<file path="config.mk">
export PLATFORM = asap7
export DESIGN_NAME = mem_dma
export DESIGN_NICKNAME = d
export VERILOG_FILES = /design/src/rtl/mem_dma.sv
export SDC_FILE = /design/constraint.sdc
export NUM_CORES = 1
export LEC_CHECK = 0
export ABC_AREA = 1
export BUFFER_PORTS_ARGS = -buffer_cell BUFx2_ASAP7_75t_R
export CAP_MARGIN = 0
export CELL_PAD_IN_SITES_DETAIL_PLACEMENT = 0
export CELL_PAD_IN_SITES_GLOBAL_PLACEMENT = 1
export CORE_AREA = 1 1 18.8 19
export CORNER = BC
export DETAILED_ROUTE_END_ITERATION = 10
export DIE_AREA = 0 0 19.8 20
export GPL_ROUTABILITY_DRIVEN = 0
export PLACE_DENSITY_LB_ADDON = 0.1
export SLEW_MARGIN = 0
export SYNTH_ARGS = -nofsm -noshare
export SYNTH_HDL_FRONTEND = slang
export SYNTH_SLANG_ARGS = --single-unit
export TNS_END_PERCENT = 1
</file>
<file path="constraint.sdc">
# times in ps, capacitances in fF
create_clock -name iw_clk -period 310 [get_ports iw_clk]
set_clock_uncertainty 10 [all_clocks]
set_input_delay 15.5 -clock iw_clk [delete_from_list [all_inputs] [get_ports iw_clk]]
set_output_delay 15.5 -clock iw_clk [all_outputs]
set_load 2 [all_outputs]
</file>
<file path="src/rtl/mem_dma.sv">
// mem_dma: block copy / fill engine driving a dual-port word memory.
//
// Port 0 of the memory is used only for reads and port 1 only for writes.
// A request is sampled in IDLE on iw_start. Copy moves iw_len words from
// iw_src to iw_dst, and fill writes iw_pattern to iw_len words at iw_dst.
// All address arithmetic wraps modulo the memory depth (4096 words).
//
// Ports
//   iw_clk, iw_rst          clock, synchronous active-high reset
//   iw_start                request strobe (sampled in IDLE only)
//   iw_mode                 0 = copy, 1 = fill
//   iw_src, iw_dst          source / destination base addresses
//   iw_len                  word count 0..4096 (larger values are rejected)
//   iw_pattern              fill word
//   or_busy                 transfer in progress
//   or_done                 one-cycle completion pulse
//   or_err                  one-cycle reject pulse, coincident with or_done
//   or_we, or_addr,         memory port controls; index 0 = read port,
//   or_wdata                index 1 = write port
//   iw_rdata                memory read data; only index 0 is used, and it
//                           reflects or_addr[0] by the following clock edge

package mem_dma_pkg;
    localparam int HBIT_ADDR = 11;  // 4096-word memory
    localparam int HBIT_DATA = 23;  // 24-bit words
endpackage

module mem_dma
    import mem_dma_pkg::*;
(
    input  logic                 iw_clk,
    input  logic                 iw_rst,
    input  logic                 iw_start,
    input  logic                 iw_mode,
    input  logic [HBIT_ADDR:0]   iw_src,
    input  logic [HBIT_ADDR:0]   iw_dst,
    input  logic [HBIT_ADDR+1:0] iw_len,
    input  logic [HBIT_DATA:0]   iw_pattern,
    output logic                 or_busy,
    output logic                 or_done,
    output logic                 or_err,
    output logic [0:1]           or_we,
    output logic [HBIT_ADDR:0]   or_addr  [0:1],
    output logic [HBIT_DATA:0]   or_wdata [0:1],
    input  logic [HBIT_DATA:0]   iw_rdata [0:1]
);

    localparam int AW = HBIT_ADDR + 1;
    localparam int LW = HBIT_ADDR + 2;

    typedef enum logic [2:0] {
        S_IDLE,
        S_PRIME,
        S_COPY,
        S_FILL,
        S_FIN
    } state_t;

    state_t              state_q, state_d;
    logic [AW-1:0]       src_q, src_d;
    logic [AW-1:0]       dst_q, dst_d;
    logic [LW-1:0]       len_q, len_d;
    logic [HBIT_DATA:0]  pat_q, pat_d;
    logic                rej_q, rej_d;
    logic [LW-1:0]       cnt_q, cnt_d;
    logic                busy_q, busy_d;
    logic                done_q, done_d;
    logic                err_q, err_d;
    logic                we1_q, we1_d;
    logic [AW-1:0]       raddr_q, raddr_d;
    logic [AW-1:0]       waddr_q, waddr_d;
    logic [HBIT_DATA:0]  wdata_q, wdata_d;

    logic [AW-1:0]       diff;
    logic                reject;
    logic                last;
    logic [HBIT_DATA:0]  unused_rdata1;

    assign unused_rdata1 = iw_rdata[1];

    // Forward overlap: the destination starts inside the source window, so
    // an ascending copy would overwrite source words before reading them.
    assign diff   = iw_dst - iw_src;
    assign reject = (iw_len > LW'(4096)) ||
                    (!iw_mode && (diff != '0) && ({1'b0, diff} < iw_len));

    // cnt_q counts writes already issued; len_q is nonzero in COPY/FILL.
    assign last = (cnt_q == len_q - LW'(1));

    // State and output registers
    always_ff @(posedge iw_clk) begin
        if (iw_rst) begin
            state_q <= S_IDLE;
            src_q   <= '0;
            dst_q   <= '0;
            len_q   <= '0;
            pat_q   <= '0;
            rej_q   <= 1'b0;
            cnt_q   <= '0;
            busy_q  <= 1'b0;
            done_q  <= 1'b0;
            err_q   <= 1'b0;
            we1_q   <= 1'b0;
            raddr_q <= '0;
            waddr_q <= '0;
            wdata_q <= '0;
        end else begin
            state_q <= state_d;
            src_q   <= src_d;
            dst_q   <= dst_d;
            len_q   <= len_d;
            pat_q   <= pat_d;
            rej_q   <= rej_d;
            cnt_q   <= cnt_d;
            busy_q  <= busy_d;
            done_q  <= done_d;
            err_q   <= err_d;
            we1_q   <= we1_d;
            raddr_q <= raddr_d;
            waddr_q <= waddr_d;
            wdata_q <= wdata_d;
        end
    end

    // Next-state logic
    always_comb begin
        state_d = state_q;
        case (state_q)
            S_IDLE: begin
                if (iw_start) begin
                    if (reject || (iw_len == '0)) state_d = S_FIN;
                    else if (iw_mode)             state_d = S_FILL;
                    else                          state_d = S_PRIME;
                end
            end
            S_PRIME: state_d = S_COPY;
            S_COPY:  if (last) state_d = S_FIN;
            S_FILL:  if (last) state_d = S_FIN;
            S_FIN:   state_d = S_IDLE;
            default: state_d = S_IDLE;
        endcase
    end

    // Output / datapath next values
    always_comb begin
        src_d   = src_q;
        dst_d   = dst_q;
        len_d   = len_q;
        pat_d   = pat_q;
        rej_d   = rej_q;
        cnt_d   = cnt_q;
        busy_d  = busy_q;
        done_d  = 1'b0;
        err_d   = 1'b0;
        we1_d   = we1_q;
        raddr_d = raddr_q;
        waddr_d = waddr_q;
        wdata_d = wdata_q;
        case (state_q)
            S_IDLE: begin
                we1_d = 1'b0;
                if (iw_start) begin
                    src_d  = iw_src;
                    dst_d  = iw_dst;
                    len_d  = iw_len;
                    pat_d  = iw_pattern;
                    rej_d  = reject;
                    cnt_d  = '0;
                    busy_d = 1'b1;
                end
            end
            S_PRIME: begin
                raddr_d = src_q;
            end
            S_COPY: begin
                // Write the word fetched by the previous read address.
                we1_d   = 1'b1;
                waddr_d = dst_q + cnt_q[AW-1:0];
                wdata_d = iw_rdata[0];
                cnt_d   = cnt_q + LW'(1);
                if (!last) raddr_d = src_q + cnt_q[AW-1:0] + AW'(1);
            end
            S_FILL: begin
                we1_d   = 1'b1;
                waddr_d = dst_q + cnt_q[AW-1:0];
                wdata_d = pat_q;
                cnt_d   = cnt_q + LW'(1);
            end
            S_FIN: begin
                we1_d  = 1'b0;
                done_d = 1'b1;
                err_d  = rej_q;
                busy_d = 1'b0;
            end
            default: begin
                we1_d  = 1'b0;
                busy_d = 1'b0;
            end
        endcase
    end

    assign or_busy     = busy_q;
    assign or_done     = done_q;
    assign or_err      = err_q;
    assign or_we[0]    = 1'b0;
    assign or_we[1]    = we1_q;
    assign or_addr[0]  = raddr_q;
    assign or_addr[1]  = waddr_q;
    assign or_wdata[0] = '0;
    assign or_wdata[1] = wdata_q;

endmodule

</file>
<file path="asap7_excerpts/config.mk">
# From asap7/config.mk (excerpt)
# A value set with ?= is a default, which the design's own settings replace.
export DONT_USE_CELLS          = *x1p*_ASAP7* *xp*_ASAP7*
export DONT_USE_CELLS          += SDF* ICG*
export PLACE_DENSITY ?= 0.60
export MIN_ROUTING_LAYER       ?= M2
export MIN_CLK_ROUTING_LAYER   ?= M4
export MAX_ROUTING_LAYER       ?= M7
</file>
<file path="asap7_excerpts/tech.lef">
# From asap7/lef/asap7_tech_1x_201209.lef (excerpt)
LAYER M1
  TYPE ROUTING ;
  DIRECTION VERTICAL ;
  PITCH 0.036 ;
  WIDTH 0.018 ;
END M1
LAYER M2
  TYPE ROUTING ;
  DIRECTION HORIZONTAL ;
  WIDTH 0.018 ;
  PITCH 0.045 0.036 ;
END M2
LAYER M3
  TYPE ROUTING ;
  DIRECTION VERTICAL ;
  PITCH 0.036 ;
  WIDTH 0.018 ;
END M3
LAYER M4
  TYPE ROUTING ;
  DIRECTION HORIZONTAL ;
  PITCH 0.048 ;
  WIDTH 0.024 ;
END M4
LAYER M5
  TYPE ROUTING ;
  DIRECTION VERTICAL ;
  PITCH 0.048 ;
  WIDTH 0.024 ;
END M5
LAYER M6
  TYPE ROUTING ;
  DIRECTION HORIZONTAL ;
  PITCH 0.064 ;
  WIDTH 0.032 ;
END M6
LAYER M7
  TYPE ROUTING ;
  DIRECTION VERTICAL ;
  PITCH 0.064 ;
  WIDTH 0.032 ;
  TYPE ROUTING ;
  DIRECTION VERTICAL ;
END M7
# From asap7/lef/asap7sc7p5t_28_R_1x_220121a.lef (excerpt)
SITE asap7sc7p5t
  CLASS CORE ;
  SIZE 0.054 BY 0.270 ;
END asap7sc7p5t
</file>
<file path="asap7_excerpts/setRC.tcl">
# From asap7/setRC.tcl (excerpt)
# Resistance in kohm and capacitance in fF, per um of wire. Final timing uses extracted values instead.
set_layer_rc -layer M2 -resistance 4.62311E-02 -capacitance 1.84542E-01
set_layer_rc -layer M3 -resistance 3.63251E-02 -capacitance 1.53955E-01
set_layer_rc -layer M4 -resistance 2.03083E-02 -capacitance 1.89434E-01
set_layer_rc -layer M5 -resistance 1.93005E-02 -capacitance 1.71593E-01
set_layer_rc -layer M6 -resistance 1.18619E-02 -capacitance 1.76146E-01
set_layer_rc -layer M7 -resistance 1.25311E-02 -capacitance 1.47030E-01
set_wire_rc -signal -resistance 3.23151E-02 -capacitance 1.73323E-01
set_wire_rc -clock -resistance 5.13971E-02 -capacitance 1.44549E-01
</file>
<file path="asap7_excerpts/cells.lib">
/* Excerpt of the cell library that the flow read, with its values unchanged. Cells: for some kinds
   of gate, the type with the most total area after synthesis (run 1). Some cells of the worst setup
   path after layout (run 1) are included. Delay tables are given for some arcs of that path, cut to
   the rows and columns near its slews and loads. Where several tables fit an arc's edges, the
   slowest sets its delay; tables that set no delay on this path are left out. Units and nominal
   conditions, the same in each file, are given once. Other cells, attributes and tables are
   omitted. */
/* asap7/lib/NLDM/asap7sc7p5t_AO_RVT_FF_nldm_211120.lib.gz */
library (asap7sc7p5t_AO_RVT_FF_nldm_211120) {
  delay_model : table_lookup;
  capacitive_load_unit (1,ff);
  leakage_power_unit : "1pW";
  time_unit : "1ps";
  voltage_unit : "1V";
  input_threshold_pct_fall : 50;
  input_threshold_pct_rise : 50;
  nom_temperature : 0;
  nom_voltage : 0.77;
  output_threshold_pct_fall : 50;
  output_threshold_pct_rise : 50;
  slew_lower_threshold_pct_fall : 10;
  slew_lower_threshold_pct_rise : 10;
  slew_upper_threshold_pct_fall : 90;
  slew_upper_threshold_pct_rise : 90;
  operating_conditions (PVT_0P77V_0C) {
    process : 1;
    temperature : 0;
    voltage : 0.77;
  }
  lu_table_template (delay_template_7x7_x1) {
    variable_1 : input_net_transition;
    variable_2 : total_output_net_capacitance;
  }
  cell (AO21x1_ASAP7_75t_R) {
    area : 0.08748;
    pin (Y) {
      direction : output;
      function : "(A1 * A2) + (B)";
      timing () {
        related_pin : "A1";
        timing_sense : positive_unate;
        timing_type : combinational;
        cell_rise (delay_template_7x7_x1) {
          index_1 ("5, 10");
          index_2 ("1.44, 2.88, 5.76");
          values ( \
            "14.5756, 18.6417, 26.3407", \
            "15.4555, 19.5162, 27.1924" \
          );
        }
      }
    }
    pin (A1) {
      direction : input;
      capacitance : 0.620008;
    }
    pin (A2) {
      direction : input;
      capacitance : 0.634173;
    }
    pin (B) {
      direction : input;
      capacitance : 0.634463;
    }
  }
  cell (AO22x1_ASAP7_75t_R) {
    area : 0.13122;
    leakage_power () {
      value : 71.8776;
    }
    pin (Y) {
      direction : output;
      function : "(A1 * A2) + (B1 * B2)";
    }
    pin (A1) {
      direction : input;
      capacitance : 0.415121;
    }
    pin (A2) {
      direction : input;
      capacitance : 0.451093;
    }
    pin (B1) {
      direction : input;
      capacitance : 0.439486;
    }
    pin (B2) {
      direction : input;
      capacitance : 0.466129;
    }
  }
}
/* asap7/lib/NLDM/asap7sc7p5t_INVBUF_RVT_FF_nldm_220122.lib.gz */
library (asap7sc7p5t_INVBUF_RVT_FF_nldm_211120) {
  lu_table_template (delay_template_7x7_x1) {
    variable_1 : input_net_transition;
    variable_2 : total_output_net_capacitance;
  }
  cell (INVx1_ASAP7_75t_R) {
    area : 0.04374;
    leakage_power () {
      value : 32.6162;
    }
    pin (Y) {
      direction : output;
      function : "!A";
      timing () {
        related_pin : "A";
        timing_sense : negative_unate;
        timing_type : combinational;
        cell_rise (delay_template_7x7_x1) {
          index_1 ("5, 10, 20, 40");
          index_2 ("0.72, 1.44, 2.88");
          values ( \
            "5.14806, 7.10554, 10.9386", \
            "6.61307, 8.77241, 12.5882", \
            "8.68634, 11.5546, 16.0743", \
            "11.5826, 15.3862, 21.4407" \
          );
        }
      }
    }
    pin (A) {
      direction : input;
      capacitance : 0.683716;
    }
  }
}
/* asap7/lib/NLDM/asap7sc7p5t_SIMPLE_RVT_FF_nldm_211120.lib.gz */
library (asap7sc7p5t_SIMPLE_RVT_FF_nldm_250407) {
  lu_table_template (delay_template_7x7) {
    variable_1 : input_net_transition;
    variable_2 : total_output_net_capacitance;
  }
  cell (FAx1_ASAP7_75t_R) {
    area : 0.20412;
    pin (CON) {
      direction : output;
      function : "(!A * !B) + (!A * !CI) + (!B * !CI)";
      timing () {
        related_pin : "CI";
        timing_sense : negative_unate;
        timing_type : combinational;
        when : "(A * !B)";
        cell_fall (delay_template_7x7) {
          index_1 ("5, 10, 20");
          index_2 ("0.72, 1.44, 2.88");
          values ( \
            "10.9892, 14.0294, 19.9788", \
            "12.4386, 15.5025, 21.48", \
            "15.3452, 18.5059, 24.4997" \
          );
        }
      }
    }
    pin (SN) {
      direction : output;
      function : "(A * B * !CI) + (A * !B * CI) + (!A * B * CI) + (!A * !B * !CI)";
    }
    pin (A) {
      direction : input;
      capacitance : 2.04328;
    }
    pin (B) {
      direction : input;
      capacitance : 2.24198;
    }
    pin (CI) {
      direction : input;
      capacitance : 1.65129;
    }
  }
  cell (NOR2x1_ASAP7_75t_R) {
    area : 0.08748;
    pin (Y) {
      direction : output;
      function : "(!A * !B)";
      timing () {
        related_pin : "A";
        timing_sense : negative_unate;
        timing_type : combinational;
        cell_rise (delay_template_7x7) {
          index_1 ("10, 20");
          index_2 ("0.72, 1.44, 2.88, 5.76");
          values ( \
            "8.09743, 10.0696, 13.8263, 21.2394", \
            "9.68593, 12.0373, 16.2116, 23.694" \
          );
        }
      }
    }
    pin (A) {
      direction : input;
      capacitance : 1.08944;
    }
    pin (B) {
      direction : input;
      capacitance : 1.10419;
    }
  }
  cell (XOR2x2_ASAP7_75t_R) {
    area : 0.16038;
    cell_leakage_power : 157.72;
    leakage_power () {
      value : 157.72;
    }
    pin (Y) {
      direction : output;
      function : "(A * !B) + (!A * B)";
    }
    pin (A) {
      direction : input;
      capacitance : 0.995826;
    }
    pin (B) {
      direction : input;
      capacitance : 1.08174;
    }
  }
}
/* asap7/lib/NLDM/asap7sc7p5t_SEQ_RVT_FF_nldm_220123.lib */
library (asap7sc7p5t_SEQ_RVT_FF_nldm_220123) {
  lu_table_template (delay_template_7x7) {
    variable_1 : input_net_transition;
    variable_2 : total_output_net_capacitance;
  }
  cell (DFFHQNx1_ASAP7_75t_R) {
    area : 0.2916;
    leakage_power () {
      value : 150.698;
    }
    pin (QN) {
      direction : output;
      function : "IQN";
      timing () {
        related_pin : "CLK";
        timing_sense : non_unate;
        timing_type : rising_edge;
        cell_fall (delay_template_7x7) {
          index_1 ("10, 20, 40");
          index_2 ("2.88, 5.76");
          values ( \
            "43.095, 51.954", \
            "45.8049, 54.6668", \
            "49.7248, 58.5865" \
          );
        }
      }
    }
    pin (CLK) {
      direction : input;
      capacitance : 0.52201;
    }
    pin (D) {
      direction : input;
      capacitance : 0.62135;
    }
    ff (IQN,IQNN) {
      clocked_on : "CLK";
      next_state : "!D";
    }
  }
}
</file>
## Yosys cells after proc, flatten, opt, wreduce, memory -nomap -nowiden

Index checks and enable logic that the tools add are counted.

| storage, ports and cells | value |
|---|---|
| register bits | 130 |
| input bits | 113 |
| output and inout port bits | 77 |
| word-level logic and storage cells | 65 |

| cells by class | value |
|---|---|
| add/sub/neg operators | 6 |
| $lt $le $gt $ge | 2 |
| eq/ne operators | 8 |
| multiplexer cells | 14 |
| bitwise operators | 2 |
| reduce and logical (&&, ||, !) cells | 19 |

Operators with widths:

| cell | count |
|---|---|
| $pmux W24 S2 | 1 |
| $pmux W13 S2 | 1 |
| $add A12 B12 Y12 | 2 |
| $pmux W12 S2 | 1 |
| $add A13 B1 Y13 const B | 1 |
| $eq A13 B13 Y1 | 1 |
| $gt A13 B13 Y1 const B | 1 |
| $logic_not A13 Y1 | 1 |
| $lt A12 B13 Y1 | 1 |
| $mux W13 | 1 |
| $sub A13 B1 Y13 const B | 1 |
| $add A12 B1 Y12 const B | 1 |
| $mux W12 | 1 |
| $reduce_bool A12 Y1 | 1 |
| $sub A12 B12 Y12 | 1 |
| $reduce_and A2 Y1 | 5 |
| $mux W3 | 3 |
| $pmux W3 S3 | 1 |
| $eq A3 B2 Y1 const B | 2 |
| $reduce_bool A2 Y1 | 3 |
| $ne A2 B2 Y1 const B | 2 |
| $pmux W1 S2 | 2 |
| $reduce_or A2 Y1 | 2 |
| $eq A3 B1 Y1 const B | 1 |
| other kinds (10) | 14 |

## Longest topological paths before layout

Gate-level depths: netlist (run 1).

| depth | value |
|---|---|
| depth after elaboration | 9 |
| depth in mapped cells | 20 |
| depth with buffers taken out | 19 |

## Least setup slack after synthesis (run 1)

No wires, ideal clock.

| path | value |
|---|---|
| path kind | register to register |
| start | reg cnt_q[1] |
| end | reg raddr_q[11] |
| setup time | 14.3 ps |
| data arrival time | 335.3 ps |
| data required time | 285.7 ps |
| path slack | -49.6 ps |
| cell stages (with the launch flop) | 20 |
| path buffers | 0 |
| period minus slack after synthesis | 359.6 ps |
| path through | DFFHQNx1 -> INVx1 -> FAx1 -> INVx1 -> FAx1 -> INVx1 -> FAx1 -> INVx1 -> FAx1 -> INVx1 -> AO221x1 -> OA21x2 -> NAND2x1 -> AO22x1 -> NOR2x1 -> OAI21x1 -> XOR2x2 -> AO21x1 -> OAI21x1 -> AOI21x1 |

| on the way | value |
|---|---|
| longest elaborated chain between the ends | 4 |
| elaborated cells between the ends (all ways) | 7 |
| classes of those cells | add/sub (2); eq/ne (2); mux (2); reduce/logical (1) |

RTL lines:

| element | line | text |
|---|---|---|
| start, declared | 65 | `logic [LW-1:0] cnt_q, cnt_d;` |
| start signal, assigned | 114 | `cnt_q <= cnt_d;` |
| $add A12 B12 Y12 | 181 | `if (!last) raddr_d = src_q + cnt_q[AW-1:0] + AW'(1);` |
| $add A12 B1 Y12 | 181 |  |
| $mux W12 | 181 |  |
| $pmux W12 S2 | 159 | `case (state_q)` |
| end signal, assigned | 119 | `raddr_q <= raddr_d;` |
| end, declared | 70 | `logic [AW-1:0] raddr_q, raddr_d;` |

Parallel ways exist; a longest one is shown, timed or not. The select of a mux whose other input is x is not followed.
A chain may end at the register's enable or synchronous reset.

## Worst setup path after layout (run 1)

| path | value |
|---|---|
| start | reg cnt_q[0] |
| end | reg raddr_q[11] |

The elaborated chain is that of the path after synthesis.

## Use of the excerpt's cells after synthesis (run 1)

Instances and area:

| library cell | count | area of all instances (um2) |
|---|---|---|
| DFFHQNx1 | 130 | 37.908 |
| AO22x1 | 73 | 9.579 |
| INVx1 | 191 | 8.354 |
| XOR2x2 | 49 | 7.859 |
| NOR2x1 | 70 | 6.124 |
| AO21x1 | 51 | 4.461 |
| FAx1 | 10 | 2.041 |
| types not in the excerpt (30) | 422 | 44.804 |
| total | 996 | 121.131 |

## Worst setup path after layout (run 1), arc by arc

Extracted parasitics: loads include the wires, and delays are computed at the effective capacitance, not at the whole load.

| start of the path | value |
|---|---|
| path kind | register to register |
| clock arrival at the launching flip-flop | 61.7 ps |

Arcs:

| library cell | arc | edge in and out | input wire delay (ps) | slew at the input (ps) | fanout | load capacitance (fF) | cell delay (ps) | arrival at the output (ps) |
|---|---|---|---|---|---|---|---|---|
| DFFHQNx1 | CLK to QN | rise to fall | 0.0 | 11.6 | 4 | 3.71 | 46.0 | 107.7 |
| NAND2x1 | A to Y | fall to rise | 0.2 | 29.5 | 1 | 1.68 | 17.8 | 125.7 |
| FAx1 | CI to CON | rise to fall | 0.1 | 19.7 | 1 | 0.74 | 15.3 | 141.1 |
| INVx1 | A to Y | fall to rise | 0.0 | 19.7 | 1 | 1.73 | 12.3 | 153.5 |
| FAx1 | CI to CON | rise to fall | 0.1 | 15.5 | 1 | 0.72 | 14.0 | 167.6 |
| INVx1 | A to Y | fall to rise | 0.0 | 21.0 | 1 | 1.75 | 12.7 | 180.4 |
| FAx1 | CI to CON | rise to fall | 0.1 | 15.9 | 1 | 0.72 | 14.1 | 194.6 |
| INVx1 | A to Y | fall to rise | 0.0 | 25.5 | 2 | 2.84 | 17.3 | 211.9 |
| FAx1 | A to CON | rise to fall | 0.2 | 22.7 | 2 | 1.56 | 18.3 | 230.5 |
| INVx1 | A to Y | fall to rise | 0.1 | 35.4 | 1 | 0.63 | 10.5 | 241.0 |
| AO221x1 | B1 to Y | rise to rise | 0.0 | 12.1 | 1 | 0.70 | 18.8 | 259.9 |
| OA21x2 | B to Y | rise to rise | 0.1 | 10.0 | 2 | 1.80 | 17.7 | 277.6 |
| NAND2x1 | B to Y | rise to fall | 0.1 | 10.5 | 2 | 1.35 | 7.9 | 285.7 |
| AO22x2 | B1 to Y | fall to fall | 0.1 | 9.9 | 2 | 1.88 | 20.9 | 306.7 |
| NOR2x1 | A to Y | fall to rise | 0.1 | 10.3 | 2 | 1.88 | 11.2 | 318.0 |
| OAI21x1 | A2 to Y | rise to fall | 0.1 | 15.5 | 1 | 1.03 | 8.5 | 326.6 |
| XOR2x2 | A to Y | fall to rise | 0.1 | 12.9 | 1 | 0.64 | 24.2 | 351.0 |
| AO21x1 | A1 to Y | rise to rise | 0.0 | 6.6 | 1 | 1.47 | 14.9 | 365.9 |
| OAI21x1 | B to Y | rise to fall | 0.1 | 12.5 | 1 | 1.13 | 9.2 | 375.2 |
| AOI21x1 | A2 to Y | fall to rise | 0.0 | 12.9 | 1 | 0.77 | 9.4 | 384.7 |

| at the end point | value |
|---|---|
| data arrival time | 384.7 ps |
| data required time | 348.5 ps |
| path slack | -36.2 ps |

==> results of run 1 <==
-- Yosys cell counts (all sizes together) --
master  instances
INV           192
DFFHQN        130
AO22           73
NOR2           73
BUF            69
NAND2          68
AOI21          53
AO21           51
XOR2           50
OAI21          46
OA21           33
AND3           32
AND2           28
NAND3          23
XNOR2          17
OAI22          13
FA             10
AO32            7
OA211           7
AND4            3
MAJ             3
NOR3            3
OR2             3
AOI211          2
AOI22           2
OR4             2
AND5            1
AO221           1
TIELO           1
-- metrics by stage --
step	worst slack (ps)	power [mW]
after floorplan	-39.4	1.19
after global placement	-32.1	1.28
after detailed placement	-35.4	1.28
after CTS	-36.1	2.13
after global routing	-51.4	2.19
final	-36.2	2.13
-- cell families after synthesis --
family | synth area share
compound gates | 0.275
simple gates | 0.191
fa+ha+maj | 0.0201
xor+xnor | 0.0888
buf+inv | 0.112
flops | 0.313
other cells | 0.000361
-- worst max-delay path by stage --
stage	cells after the start	startpoint	slack, ps	endpoint
global route	19	cnt_q[0]	-51	raddr_q[11]
detailed placement	16	cnt_q[0]	-35	waddr_q[10]
CTS	19	cnt_q[0]	-36	raddr_q[11]
global placement	19	cnt_q[0]	-32	raddr_q[11]
floorplan	19	cnt_q[1]	-39	raddr_q[11]
finish	19	cnt_q[0]	-36	raddr_q[11]
-- worst reg2reg max path: stages (launching register included) --
cell      delay [ps]
DFFHQNx1          46
NAND2x1           18
FAx1              15
INVx1             12
FAx1              14
INVx1             13
FAx1              14
INVx1             17
FAx1              19
INVx1             11
AO221x1           19
OA21x2            18
NAND2x1            8
AO22x2            21
NOR2x1            11
OAI21x1            9
XOR2x2            24
AO21x1            15
OAI21x1            9
AOI21x1            9
-- state kept, by name, summed over array words and instances, names as in the netlist --
signal / flops
rej_q: 1
state_q: 3
src_q: 12
len_q: 13
or_done: 1
cnt_q: 13
or_err: 1
wdata_q: 24
or_busy: 1
we1_q: 1
raddr_q: 12
waddr_q: 12
dst_q: 12
pat_q: 24
-- power groups by stage --
stage | logic, mW | clock network [mW] | registers [mW]
2_1_floorplan | 0.443 | 0 | 0.743
3_5_place_dp | 0.538 | 0 | 0.747
6_report | 0.633 | 0.765 | 0.727
5_1_grt | 0.665 | 0.796 | 0.728
3_3_place_gp | 0.538 | 0 | 0.746
4_1_cts | 0.624 | 0.775 | 0.727
-- routing by layer --
| layer | part of all wire | track usage | wire length [um] |
|---|---|---|---|
| M2 | 0.43 | 0.203 | 1230 |
| M3 | 0.49 | 0.182 | 1410 |
| M4 | 0.050 | 0.0197 | 144 |
| M5 | 0.037 | 0.0268 | 106 |
| M6 | 0 | 0 | 0 |
| M7 | 0 | 0 | 0 |
-- layout make-up --
class,count,area share
inverter,192,0.0513
clock inverter,10,0.00851
tie,25,0.00665
timing repair buffer,499,0.227
tap,132,0.0234
multi-input combinational,604,0.423
sequential,130,0.230
clock buffer,22,0.0293
-- timing repair --
item,CTS,global route
pin swaps,4,3
endpoints found under the hold margin,106,45
endpoints found under the setup margin,16,17
hold buffers,262,46
setup buffers,2,0
-- cell usage in the layout, fill, tap and decap left out, drive strengths merged, types with 3 or more instances in the layout --
cell	count
INV	200
OR2	3
BUF	521
AND2	28
NAND2	68
AOI21	53
AO32	7
OA21	33
OAI21	46
AO21	51
OAI22	13
OA211	7
NOR2	73
NOR3	3
AND4	3
AND3	32
XOR2	50
AO22	73
FA	10
XNOR2	17
NAND3	23
DFFHQN	130
TIELO	25
MAJ	3
==> reports/results.ini, run 1 <==
[power]
p_int_mw = 1.48
peakVddDrop_v = 0.00458
netSwitchingFraction = 0.303
seq_power_share = 0.342
power_density_nw_per_um2 = 12900
switchingPower_mw = 0.644
pwr-share-comb = 0.298
p_clk_frac = 0.360
cellLeakagePower_nw = 105

[yosys]
syn_area_per_cell_sq_um = 0.122
yosysTopAreaCell = DFFHQNx1
synthTopCellsByArea = DFFHQNx1 31%, AO22x1 7.9%, INVx1 6.9%
yosys_warnings = 1
yosysSeqAreaShare = 0.313
syn_area_sq_um = 121
synth_top_area_frac = 0.313
netlist_instances = 996
ys_types = 37
ys_ff_latch = 130

[critical_path]
crit_family = compound AO/OA/AOI/OAI gates
r2r-end = raddr_q[11]
crit_chain = NAND2x1, FAx1, INVx1, FAx1, INVx1, FAx1, INVx1, FAx1, INVx1, AO221x1, OA21x2, NAND2x1, AO22x2, NOR2x1, OAI21x1, XOR2x2, AO21x1, OAI21x1, AOI21x1
ff2ff_path_depth = 19
crit_buf_inv = 4
arrival_ps = 385
worstSetupPathType = flop to flop
r2r_setup_slack_ps = -36
worstPathMaxFanout = 4
slowest_stage = DFFHQNx1
start_kind = flop
cp_slowest_stage_delay_ps = 46
cp-end-kind = flop
required_ps = 349
rr_startpoint = cnt_q[0]

[placement]
hpwl_mm = 2.17
place_area_sq_um = 136
port_buffers = 140
dp_cells = 1272

[sta]
fin_crit_ps = 346
final-setup-viol-count = 16
slew_headroom = 0.593
whs_ps = 1.96
tightest_slew_ps = 130
setup_ws_ps = -36.2
hold_violations = 0
rsz0062_at_grt = yes
min_period_over_period = 1.12
slew_violations = 0
setup-tns-final_ps = -200
fmax_mhz = 2890

[die]
die_area_sq_um = 396
fp.dieH_um = 20
core_area_sq_um = 317
rows = 66
start_util = 0.383
die_w_um = 19.8
io_pins = 190

[drt]
drtPass1Iterations = 4
drt-vias-per-instance = 6.06
drc = 0
dr_total_vias = 9788
drt_iter0_drc = 154
wl_per_cell_um = 1.79
wl_mm = 2.88
final_antenna_net_count = 0

[grt]
grt_max_degree = 42
grt_pass1_vias = 9466
grt_pass1_wl_mm = 4.53
grt_overflow_total = 0
grt_use_total = 0.0890

[final_layout]
nets = 1592
drive_gt1_frac = 0.460
seqCellArea_sq_um = 37.9
multi_input_area_sq_um = 69.6
stdcell_count = 1614
n_antenna_cell = 0
area_growth_pct = 35.8
final_area_sq_um = 164
fillCellCount = 1794
post-route-util = 0.520

[hold_path]
hp-start = iw_src[3]
worstHoldPathType = primary input to flop
holdPathEnd = src_q[3]
whs_path_depth = 5

[cts]
h-tree-depth = 4
clk_pin_slew_ps = 12
worstSkewPairLatency_ps = 63
cts_sinks = 130
numCtsBuffers = 17
cts_tree = done
cts-root-buf = BUFx4
cts_resized = 0
cts_buffer_depth = 2

[run]
drv_cap = 0

[status]
status = complete, but fails checks
failed_checks = setup timing

No activity file was read; power rests on OpenSTA's default activity.
==> run 2, diff against run 1 <==
CORE_AREA = 0.8 0.8 18.6 18.8   (was 1 1 18.8 19)
DIE_AREA = 0 0 19.4 19.6   (was 0 0 19.8 20)
SETUP_SLACK_MARGIN = 40.0   (was not set)
==> reports/results.ini, run 2 (synthesis results as in run 1) <==
[power]
power.total_mw = 2.11  ; -0.67%
seq_power_share = 0.344  ; +0.002
peakVddDrop_v = 0.00600  ; +31%
switchingPower_mw = 0.651  ; +1.0%
p_clk_frac = 0.351  ; -0.009
cellLeakagePower_nw = 107  ; +1.1%
pwr-share-comb = 0.306  ; +0.008
power_density_nw_per_um2 = 12700  ; -1.5%
p_int_mw = 1.46  ; -1.4%
netSwitchingFraction = 0.308  ; +0.00514

[drt]
drt_iter0_drc = 140  ; -9.1%
dr_total_vias = 9879  ; +0.93%
dr_wl_m3_mm = 1.42  ; +1.1%
final_antenna_net_count = 0  ; unchanged
wl_mm = 2.89  ; +0.35%
drc = 0  ; unchanged
m2Wirelength_mm = 1.24  ; +1.1%
wl_m4_um = 146  ; +1.4%
drt-vias-per-instance = 6.06  ; -0.12%
drtPass1Iterations = 6  ; +2
wl_per_cell_um = 1.77  ; -0.70%

[die]
core_area_sq_um = 317  ; unchanged
rows = 66  ; unchanged
die_area_sq_um = 380  ; -4.0%
fp.dieH_um = 19.6  ; -2.0%
die_w_um = 19.4  ; -2.0%
start_util = 0.383  ; unchanged
io_pins = 190  ; unchanged

[grt]
grt_overflow_total = 0  ; unchanged
grt_max_degree = 38  ; -9.5%
grt_pass1_vias = 9464  ; -0.021%
grt_pass1_wl_mm = 4.57  ; +1.0%
grt_use_total = 0.0929  ; +0.00385

[critical_path]
start_kind = flop
worstSetupPathType = flop to flop
required_ps = 349  ; about the same
arrival_ps = 380  ; -5 ps
worstPathMaxFanout = 2  ; -2
cp-end-kind = flop

[cts]
cts_tree = done
cts-root-buf = BUFx4
clk_pin_slew_ps = 12  ; about the same
numCtsBuffers = 17  ; unchanged
h-tree-depth = 4  ; unchanged
worstSkewPairLatency_ps = 63  ; about the same
cts_buffer_depth = 2  ; unchanged
cts_sinks = 130  ; unchanged

[sta]
slew_headroom = 0.602  ; +0.00967
fmax_mhz = 2930  ; +1.5%
tightest_slew_ps = 127  ; -3.09 ps
min_period_over_period = 1.10  ; -0.0161
hold_violations = 0  ; unchanged
slew_violations = 0  ; unchanged
setup_ws_ps = -31.2  ; +4.99 ps
fin_crit_ps = 341  ; -4.99 ps
rsz0062_at_grt = yes
final-setup-viol-count = 8  ; -8
whs_ps = 1.25  ; -0.707 ps

[final_layout]
top_regs = pat_q x24, wdata_q x24
n_antenna_cell = 0  ; unchanged
area_growth_pct = 36.9
layout_commonest_cell = BUFx2
final_cell_mix = 459 x BUFx2, 187 x INVx1, 130 x DFFHQNx1
nets = 1610  ; +1.1%
drive_gt1_frac = 0.471  ; +0.0108

[placement]
dp_slack_ps = -34.7  ; +0.736 ps
hpwl_mm = 2.14  ; -1.4%
port_buffers = 140  ; unchanged

[run]
drv_cap = 0  ; unchanged

[status]
status = complete, but fails checks
failed_checks = setup timing

[hold_path]
worstHoldPathType = primary input to flop

==> run 2: timing repair <==
action,CTS,global route
endpoints found under the setup margin,22,26
hold buffers,263,56
hold endpoints to repair,106,48
setup buffers,4,1
resized for setup,3,4
pin swaps,12,9
==> run 2: path summary, 6_finish.rpt <==
path / start / end / slack (ps) / cells after the start
max: src_q[0] / raddr_q[11] / -31 / 19
min: iw_dst[5] / dst_q[5] / 1 / 5
max reg2reg: src_q[0] / raddr_q[11] / -31 / 19
min reg2reg: waddr_q[2] / waddr_q[2] / 27 / 1
==> run 2: per-layer routing <==
layer	GRT usage	share of wire	vias up
M6	0	0	0
M2	0.216	0.43	5255
M4	0.0185	0.050	97
M1	-	-	4146
M7	0	0	-
M3	0.193	0.49	381
M5	0.0212	0.029	0
==> run 2: worst max-delay path: stages (launching register included) <==
cell      delay, ps
DFFHQNx1         41
NAND2x1          11
FAx1             16
INVx1            12
FAx1             17
INVx1            12
FAx1             17
INVx1            16
FAx1             22
INVx1             9
AO221x1          20
OA21x2           14
NAND2x1          10
AO22x2           18
NOR2x1           10
OAI21x1          10
XOR2x2           24
AO21x1           15
OAI21x1           9
AOI21x1           9
==> run 2: power by group through the flow <==
stage	registers [mW]	clock network, mW	logic, mW
final	0.726	0.740	0.645
after global routing	0.728	0.770	0.678
after CTS	0.726	0.750	0.633
after detailed placement	0.745	0	0.542
after global placement	0.745	0	0.541
after floorplan	0.743	0	0.443
==> run 2: cell type report <==
type                    count  area, sq um
repair buffers            517         38.7
fillers                  1830          151
flip-flops and latches    130         37.9
multi-input cells         604         69.9
clock inverters            11         1.50
well taps                 132         3.85
inverters                 192         8.49
tie cells                  25         1.09
clock buffers              20         4.48
==> run 2: per-stage QoR <==
stage	TNS (ps)	instances	instance area [sq um]	utilization
global route	-343	1631	166	0.524
finish	-169	1631	166	0.524
detailed placement	-207	1276	136	0.429
global placement	-184	1276	136	0.429
CTS	-186	1574	162	0.511
floorplan	-123	1020	122	-
